**src/rtl/branch_predictor_param_pkg.sv**
```systemverilog
// Shared types for the dynamic branch predictor: counter encodings, BTB entry, mode selectors.
// Pure declarations; no timing and no flow control.
package branch_predictor_param_pkg;

  typedef enum logic [1:0] {
    SNT = 2'b00,
    WNT = 2'b01,
    WT  = 2'b10,
    ST  = 2'b11
  } ctrStateT;

  localparam int MODE_BIMODAL = 0;
  localparam int MODE_GSHARE  = 1;

  // Entry fields are sized for the widest supported configuration; narrower
  // instances zero-extend on write so the upper bits stay constant.
  localparam int BTB_TAG_MAX = 32;
  localparam int BTB_TGT_MAX = 64;

  typedef struct packed {
    logic                   valid;
    logic                   isJump;
    logic [BTB_TAG_MAX-1:0] tag;
    logic [BTB_TGT_MAX-1:0] target;
  } btbEntryT;

endpackage

```
**src/rtl/branch_predictor_param_sat_counter2.sv**
```systemverilog
// 2-bit saturating counter next-state function; purely combinational, zero latency.
// No handshake: the caller chooses when the result is written back.
module sat_counter2
  import branch_predictor_param_pkg::*;
(
  input  logic [1:0] cnt,
  input  logic       taken,
  output logic [1:0] cntNext
);

  always_comb begin
    cntNext = cnt;
    if (taken) begin
      if (cnt != ST) cntNext = cnt + 2'd1;
    end else if (cnt != SNT) begin
      cntNext = cnt - 2'd1;
    end
  end

endmodule

```
**src/rtl/branch_predictor_param.sv**
```systemverilog
// Bimodal/gshare direction predictor with direct-mapped BTB; lookup and mispredict are combinational, training commits on clk.
// No backpressure: every upd_valid cycle is accepted; lookups never stall.
module branch_predictor_param
  import branch_predictor_param_pkg::*;
#(
  parameter int XLEN    = 32,
  parameter int PHT_IDX = 6,
  parameter int BTB_IDX = 4,
  parameter int TAG_W   = 8,
  parameter int GHR_W   = 6,
  parameter int MODE    = 1,
  parameter int CNT_W   = 16
) (
  input  logic            clk,
  input  logic            rst,
  input  logic [XLEN-1:0] pc_f,
  output logic            pred_taken_f,
  output logic [XLEN-1:0] pred_target_f,
  input  logic            upd_valid,
  input  logic [XLEN-1:0] upd_pc,
  input  logic            upd_is_branch,
  input  logic            upd_is_jump,
  input  logic            upd_taken,
  input  logic [XLEN-1:0] upd_target,
  input  logic            upd_pred_taken,
  input  logic [XLEN-1:0] upd_pred_target,
  output logic            mispredict_e,
  output logic [XLEN-1:0] redirect_pc_e,
  output logic [CNT_W-1:0] stat_branches,
  output logic [CNT_W-1:0] stat_mispredicts
);

  localparam int PHT_N = 2 ** PHT_IDX;
  localparam int BTB_N = 2 ** BTB_IDX;

  logic     [PHT_N-1:0][1:0] pht;
  btbEntryT [BTB_N-1:0]      btb;
  logic [GHR_W-1:0]          ghr;
  logic [CNT_W-1:0]          branchCnt;
  logic [CNT_W-1:0]          mispCnt;

  function automatic logic [PHT_IDX-1:0] phtIndex(input logic [XLEN-1:0] pc,
                                                  input logic [GHR_W-1:0] hist);
    logic [PHT_IDX-1:0] idx;
    idx = pc[PHT_IDX+1:2];
    if (MODE == MODE_GSHARE) idx = idx ^ PHT_IDX'(hist);
    return idx;
  endfunction

  logic [BTB_IDX-1:0] lookBtbIdx, updBtbIdx;
  logic [TAG_W-1:0]   lookTag, updTag;
  logic [PHT_IDX-1:0] lookPhtIdx, updPhtIdx;
  btbEntryT           lookEntry;
  logic               lookHit;
  logic [1:0]         phtCur, phtNext;
  logic               writeBtb, killBtb;

  assign lookBtbIdx = pc_f[BTB_IDX+1:2];
  assign lookTag    = pc_f[TAG_W+BTB_IDX+1:BTB_IDX+2];
  assign lookPhtIdx = phtIndex(pc_f, ghr);
  assign lookEntry  = btb[lookBtbIdx];
  assign lookHit    = lookEntry.valid && (lookEntry.tag == BTB_TAG_MAX'(lookTag));

  // Jumps in the BTB redirect unconditionally; branches follow the PHT.
  assign pred_taken_f  = lookHit && (lookEntry.isJump || pht[lookPhtIdx][1]);
  assign pred_target_f = pred_taken_f ? XLEN'(lookEntry.target) : pc_f + XLEN'(4);

  assign updBtbIdx = upd_pc[BTB_IDX+1:2];
  assign updTag    = upd_pc[TAG_W+BTB_IDX+1:BTB_IDX+2];
  assign updPhtIdx = phtIndex(upd_pc, ghr);
  assign phtCur    = pht[updPhtIdx];

  sat_counter2 uPhtNext (
    .cnt     (phtCur),
    .taken   (upd_taken),
    .cntNext (phtNext)
  );

  assign mispredict_e  = upd_valid &&
                         ((upd_taken != upd_pred_taken) ||
                          (upd_taken && (upd_target != upd_pred_target)));
  assign redirect_pc_e = upd_taken ? upd_target : upd_pc + XLEN'(4);

  assign writeBtb = (upd_is_branch && upd_taken) || upd_is_jump;
  // A non-control instruction that hit in the BTB is an alias; evict it.
  assign killBtb  = !upd_is_branch && !upd_is_jump && upd_pred_taken;

  always_ff @(posedge clk or posedge rst) begin
    if (rst) begin
      pht       <= {PHT_N{WNT}};
      btb       <= '0;
      ghr       <= '0;
      branchCnt <= '0;
      mispCnt   <= '0;
    end else if (upd_valid) begin
      if (upd_is_branch) begin
        pht[updPhtIdx] <= phtNext;
        ghr            <= GHR_W'({ghr, upd_taken});
      end
      if (writeBtb) begin
        btb[updBtbIdx] <= '{valid:  1'b1,
                            isJump: upd_is_jump,
                            tag:    BTB_TAG_MAX'(updTag),
                            target: BTB_TGT_MAX'(upd_target)};
      end else if (killBtb) begin
        btb[updBtbIdx].valid <= 1'b0;
      end
      if ((upd_is_branch || upd_is_jump) && (branchCnt != '1))
        branchCnt <= branchCnt + CNT_W'(1);
      if (mispredict_e && (mispCnt != '1))
        mispCnt <= mispCnt + CNT_W'(1);
    end
  end

  assign stat_branches    = branchCnt;
  assign stat_mispredicts = mispCnt;

  logic unusedBits;
  assign unusedBits = ^{lookEntry, ghr};

endmodule
```
**config.mk**
```make
export PLATFORM = asap7
export DESIGN_NAME = branch_predictor_param
export DESIGN_NICKNAME = d
export VERILOG_FILES = /design/src/rtl/branch_predictor_param_pkg.sv /design/src/rtl/branch_predictor_param_sat_counter2.sv /design/src/rtl/branch_predictor_param.sv
export SDC_FILE = /design/constraint.sdc
export NUM_CORES = 2
export LEC_CHECK = 0
export CAP_MARGIN = 20
export CORE_ASPECT_RATIO = 1.4
export CORE_UTILIZATION = 40
export CORNER = TC
export DETAILED_ROUTE_END_ITERATION = 12
export DONT_BUFFER_PORTS = 1
export HOLD_SLACK_MARGIN = 10.0
export SLEW_MARGIN = 10
export SYNTH_ARGS = -nofsm -noshare
export SYNTH_HDL_FRONTEND = slang
export SYNTH_HIERARCHICAL = 1
export SYNTH_MINIMUM_KEEP_SIZE = 0
export SYNTH_SLANG_ARGS = --single-unit
```
**constraint.sdc**
```tcl
# times in ps, capacitances in fF
create_clock -name clk -period 4710 [get_ports clk]
set_input_delay 706.5 -clock clk [delete_from_list [all_inputs] [get_ports clk]]
set_output_delay 706.5 -clock clk [all_outputs]
set_load 10 [all_outputs]
```
==> After elaboration in Yosys (flattened, before gate mapping) <==
Cells that the tools add are included.
Widths: inputs -> output; s select.
{ "totals": {"regBits": 1734, "out_inout_bits": 98, "word_cells": 196} }
{ "classes": {"add_sub_neg": 6, "order_cmp": 6, "mux": 22, "bitwise": 2, "n_reduce_logical": 23, "n_eq_ne": 6} }
{ "ops": {"columns": ["cell", "n"], "rows": [
  ["$bwmux 1568", 2],
  ["$mux 1568", 2],
  ["$demux 98 s4", 2],
  ["$bmux 98 s4", 1],
  ["$mux 98", 3],
  ["$bwmux 128", 1],
  ["$add 32x3->32 const B", 2],
  ["$mux 32", 2],
  ["$add 16x1->16 const B", 2],
  ["$eq 32x8->1", 1],
  ["$ne 16x16->1 const B", 2],
  ["$ne 32x32->1", 1],
  ["$bmux 2 s6", 2],
  ["$lt 6x7->1 const B", 2],
  ["$demux 2 s6", 1],
  ["$mux 2", 6],
  ["$xor 6x6->6", 2],
  ["$logic_and 1x1->1", 11],
  ["$lt 4x5->1 const B", 2],
  ["$reduce_and 2->1", 4],
  ["$ge 6x1->1 const B", 1],
  ["$ge 4x1->1 const B", 1],
  ["$logic_or 1x1->1", 4],
  ["$reduce_bool 2->1", 2],
  ["other kinds (5)", 6]
]} }

==> Longest topological paths before layout <==
{ "depth": {"ltp_word": 7, "mapped_depth": 17, "mapped_depth_nobuf": 12} }

==> Hierarchy <==
Netlist, hierarchy kept.
{ "modules_own_cells": {"columns": ["module", "cells_per_inst", "instances", "area_per_inst_um2", "seq_area_each_um2"], "rows": [
  ["branch_predictor_param", 5076, 1, 695.524, 317.669],
  ["sat_counter2", 3, 1, 0.321, 0.000]
]} }

==> Worst setup path before layout <==
Ideal clock, no wire load.
{ "synth_timing": {"path_type": "input-to-output", "from": "input port pc_f[3]", "to": "output port pred_target_f[31]", "t_required_ps": 4003.5, "cell_stages": 11, "arrival_ps": 1097.9, "path_slack_ps": 2905.6, "cell_sequence": "BUFx6f BUFx3 AND5x2 AND5x2 AND5x2 AND5x2 AND5x2 AND3x1 XNOR2x2 NAND2x1 OA21x2"} }
{ "synth_via": {"elab_chain_cells": 6, "elab_cells_between_ends": 11, "classes_between": "add/sub: 1; eq/ne: 1; mux: 5; bitwise: 1; reduce/logical: 3"} }
{ "synth_lines": {"columns": ["element", "line_no", "text"], "rows": [
  ["start: declaration", "branch_predictor_param.sv:16", "input logic [XLEN-1:0] pc_f,"],
  ["$bmux 98 s4 / $xor 6x6->6 (equally long branches)", "branch_predictor_param.sv:61, branch_predictor_param.sv:46", null],
  ["$mux 98 (not written as such) / $bmux 2 s6 (equally long branches)", "branch_predictor_param.sv:61, branch_predictor_param.sv:65", null],
  ["$eq 32x8->1 / $mux 2 (equally long branches)", "branch_predictor_param.sv:62, branch_predictor_param.sv:65", null],
  ["$logic_and 1x1->1 / $logic_or 1x1->1 (equally long branches)", "branch_predictor_param.sv:62, branch_predictor_param.sv:65", null],
  ["$logic_and 1x1->1", "branch_predictor_param.sv:65", "assign pred_taken_f = lookHit && (lookEntry.isJump || pht[lookPhtIdx][1]);"],
  ["$mux 32 (*)", "branch_predictor_param.sv:66", "assign pred_target_f = pred_taken_f ? XLEN'(lookEntry.target) : pc_f + XLEN'(4);"],
  ["end: declaration", "branch_predictor_param.sv:18", "output logic [XLEN-1:0] pred_target_f,"]
]} }
Every way passes the cells marked *; elsewhere a longest branch is shown, timed or not. The select of a mux whose other input is x is not followed.

==> Worst setup path in the final report <==
{ "layout_timing": {"from": "input port pc_f[2]", "to": "output port pred_target_f[26]"} }
The elaborated chain is that of the path after synthesis.

==> results.sh <==
export IMPL_status="complete, no violations"
export IMPL_detailedRoute_firstIterationViolations=1285
export IMPL_tns_ps=0
export IMPL_rows=182
export IMPL_post_route_period_util=0.485
export IMPL_drtAntennaViolNets=0
export IMPL_cts_buffers_inserted=47
export IMPL_grt_pass1_vias=42432
export IMPL_startpoint_type="input pin"
export IMPL_ys_ff_latch=838
export IMPL_cpMaxStageDelayCell="INVx4"
export IMPL_post_cts_setup_buffers=0
export IMPL_setup_ws_ps=2427
export IMPL_p_total_mw=0.734
export IMPL_ctsResizeCount=0
export IMPL_io_pins=233
export IMPL_worst_pin_slew_ps=312
export IMPL_dp_final_hpwl_um=11400
export IMPL_synth_cell_types=46
export IMPL_overflow=0
export IMPL_start_util=0.402
export IMPL_final_common_cell="AO21x1"
export IMPL_port_buffers=0
export IMPL_clockBufferDepth=3
export IMPL_finalHoldViolations=0
export IMPL_cts_tree="built"
export IMPL_ctsHoldBuffers=0
export IMPL_cpMostUsedCell="BUFx24"
export IMPL_finalClockSkew_ps=13.0
export IMPL_grt_max_degree=213
export IMPL_pre_cts_ws_ps=2541
export IMPL_cts_max_level=2
export IMPL_syn_area_um2=696
export IMPL_coreArea_um2=1730
export IMPL_drc_errors=0
export IMPL_synth_seq_area_share=0.457
export IMPL_setup_violations=0
export IMPL_path_cells="BUFx24 -> BUFx24 -> BUFx24 -> INVx4 -> OA211x2 -> OR4x1 -> AND4x1 -> OA211x2 -> OR4x1 -> OR5x1 -> BUFx3 -> INVx3 -> OA21x2"
export IMPL_hold_class="reg2reg"
export IMPL_power_density_nw_per_um2=986
export IMPL_path_class="in2out"
export IMPL_grt_total_usage=0.115
export IMPL_drv_cap=0
export IMPL_leakagePower_nw=470
export IMPL_fmax_mhz=438
export IMPL_cp_arrival_ps=1576
export IMPL_layoutNonFillerInstCount=6046
export IMPL_first_pass_iters=4
export IMPL_clkSinkCount=838
export IMPL_maxSlewHeadroom=0.0240
export IMPL_root_buffer="BUFx16f"
export IMPL_r2r_start="ghr[2]"
export IMPL_final_max_slew_viol_count=0
export IMPL_utilization=0.430
export IMPL_path_max_fanout=212
export IMPL_hold_start="stat_branches[15]"
export IMPL_critPathLaunch="pc_f[2]"
export IMPL_grt_pass1_wl_um=27200
export IMPL_drt_wirelength_per_cell_um=3.15
export IMPL_areaGrowthSynthToFinish_pct=6.92
export IMPL_vdd_drop_max_uv=464
export IMPL_fin_crit_ps=2283
export IMPL_clkLatencyLatePin_ps=96
export IMPL_grt_setup_unrepaired="false"
export IMPL_regToRegSetupSlack_ps=3932
export IMPL_max_stage_delay_ps=109
export IMPL_dp_cells=5958
export IMPL_path_clk_slew_ps=23
export IMPL_final_nets=5688
export IMPL_synth_cells=5079
export IMPL_drive_gt1_frac=0.199
export IMPL_vias_per_cell=8.15
export IMPL_vias=49271
export IMPL_die_w_um=37.3
export IMPL_dieArea_um2=1910
export IMPL_yosys_warnings=33
export IMPL_postSynthAreaPerCell_um2=0.137
export IMPL_diodes=0
export IMPL_worst_ep_required_time_ps=4004
export IMPL_die_height_um=51.4
export IMPL_final_cell_mix="AO21x1, DFFASRHQNx1, TIEHIx1"
export IMPL_cp_end_kind="output pin"
export IMPL_gp_congestion=0.586
export IMPL_wirelength_um=19100
==> report_power, final <==
group / internal (mW) / switching, mW / total (mW)
registers: 0.270 / 0.0466 / 0.317
clock network: 0.114 / 0.0795 / 0.193
logic: 0.116 / 0.107 / 0.223
==> cell type report <==
cell class / count / area, µm²
Clock buffer: 69 / 23.7
Clock inverter: 17 / 2.16
Fill cell: 8595 / 986
Inverter: 429 / 19.0
Multi-Input combinational cell: 3348 / 324
Sequential cell: 838 / 318
Tap cell: 456 / 13.3
Tie cell: 838 / 36.7
Timing Repair Buffer: 51 / 7.32
==> worst max-delay path, delay by kind of cell <==
kind            cells  cell delay [ps]
compound gates      3              192
buf+inv             6              349
simple gates        4              146
==> sequential cells by signal, summed over array words and instances, names as in the netlist <==
signal / count
stat_branches: 16
pht: 128
stat_mispredicts: 16
btb: 672
ghr: 6
==> cells in the mapped netlist (all sizes together) <==
master | n | share of area
XOR2 | 59 | 0.014
XNOR2 | 62 | 0.014
OR2 | 47 | 0.0059
INV | 429 | 0.027
OA211 | 323 | 0.054
OR5 | 6 | 0.0010
OAI21 | 88 | 0.015
OAI22 | 7 | 0.0015
AND5 | 12 | 0.0040
AOI22 | 2 | 0.00042
AO21 | 852 | 0.11
DFFASRHQN | 838 | 0.46
AO33 | 8 | 0.0017
AND3 | 63 | 0.0079
AOI21 | 18 | 0.0030
OA22 | 23 | 0.0048
NAND2 | 328 | 0.041
AO222 | 1 | 0.00025
TIEHI | 1 | 0.000063
OA21 | 196 | 0.029
MAJ | 2 | 0.00038
OR3 | 275 | 0.035
AND4 | 15 | 0.0022
NAND3 | 4 | 0.00092
AO32 | 2 | 0.00034
OA222 | 8 | 0.0020
OR4 | 25 | 0.0037
NOR2 | 676 | 0.085
AO22 | 6 | 0.0011
BUF | 463 | 0.050
AND2 | 227 | 0.029
NOR3 | 2 | 0.00046
OA33 | 6 | 0.0013
AO221 | 5 | 0.0010
==> metrics by stage <==
stage | hold slack, ps | cell area [µm²]
4_1_cts | 62.7 | 743
2_1_floorplan | 60.0 | 732
3_3_place_gp | 62.0 | 717
5_1_grt | 66.2 | 744
6_report | 62.2 | 744
3_5_place_dp | 62.1 | 717
==> logic make-up after synthesis <==
logic type / after synthesis / synth area share
flip-flops: 838 / 0.457
AO/OA/AOI/OAI: 1545 / 0.222
adder cells (fa/ha/maj): 2 / 0.000377
AND/OR/NAND/NOR: 1680 / 0.215
XOR/XNOR: 121 / 0.0279
buffers and inverters: 892 / 0.0774
other: 1 / 0.0000629
==> path summary, 6_finish.rpt <==
kind,endpoint,cells past startpoint
worst max-delay path,pred_target_f[26],13
worst min-delay path,stat_branches[15],1
worst max register to register,pht[92],12
worst min register to register,stat_branches[15],1
max in group asynchronous,btb[792],3
min in group asynchronous,stat_mispredicts[6],1
==> routing by layer <==
| metal | wire, µm | vias to the layer above | GRT usage |
|---|---|---|---|
| M1 | - | 16956 | - |
| M2 | 6700 | 28827 | 0.265 |
| M3 | 9280 | 3266 | 0.235 |
| M4 | 2760 | 220 | 0.0516 |
| M5 | 320 | 2 | 0.0144 |
| M6 | 0 | 0 | 0 |
| M7 | 0 | - | 0 |
Power figures use the tool's default switching activity.
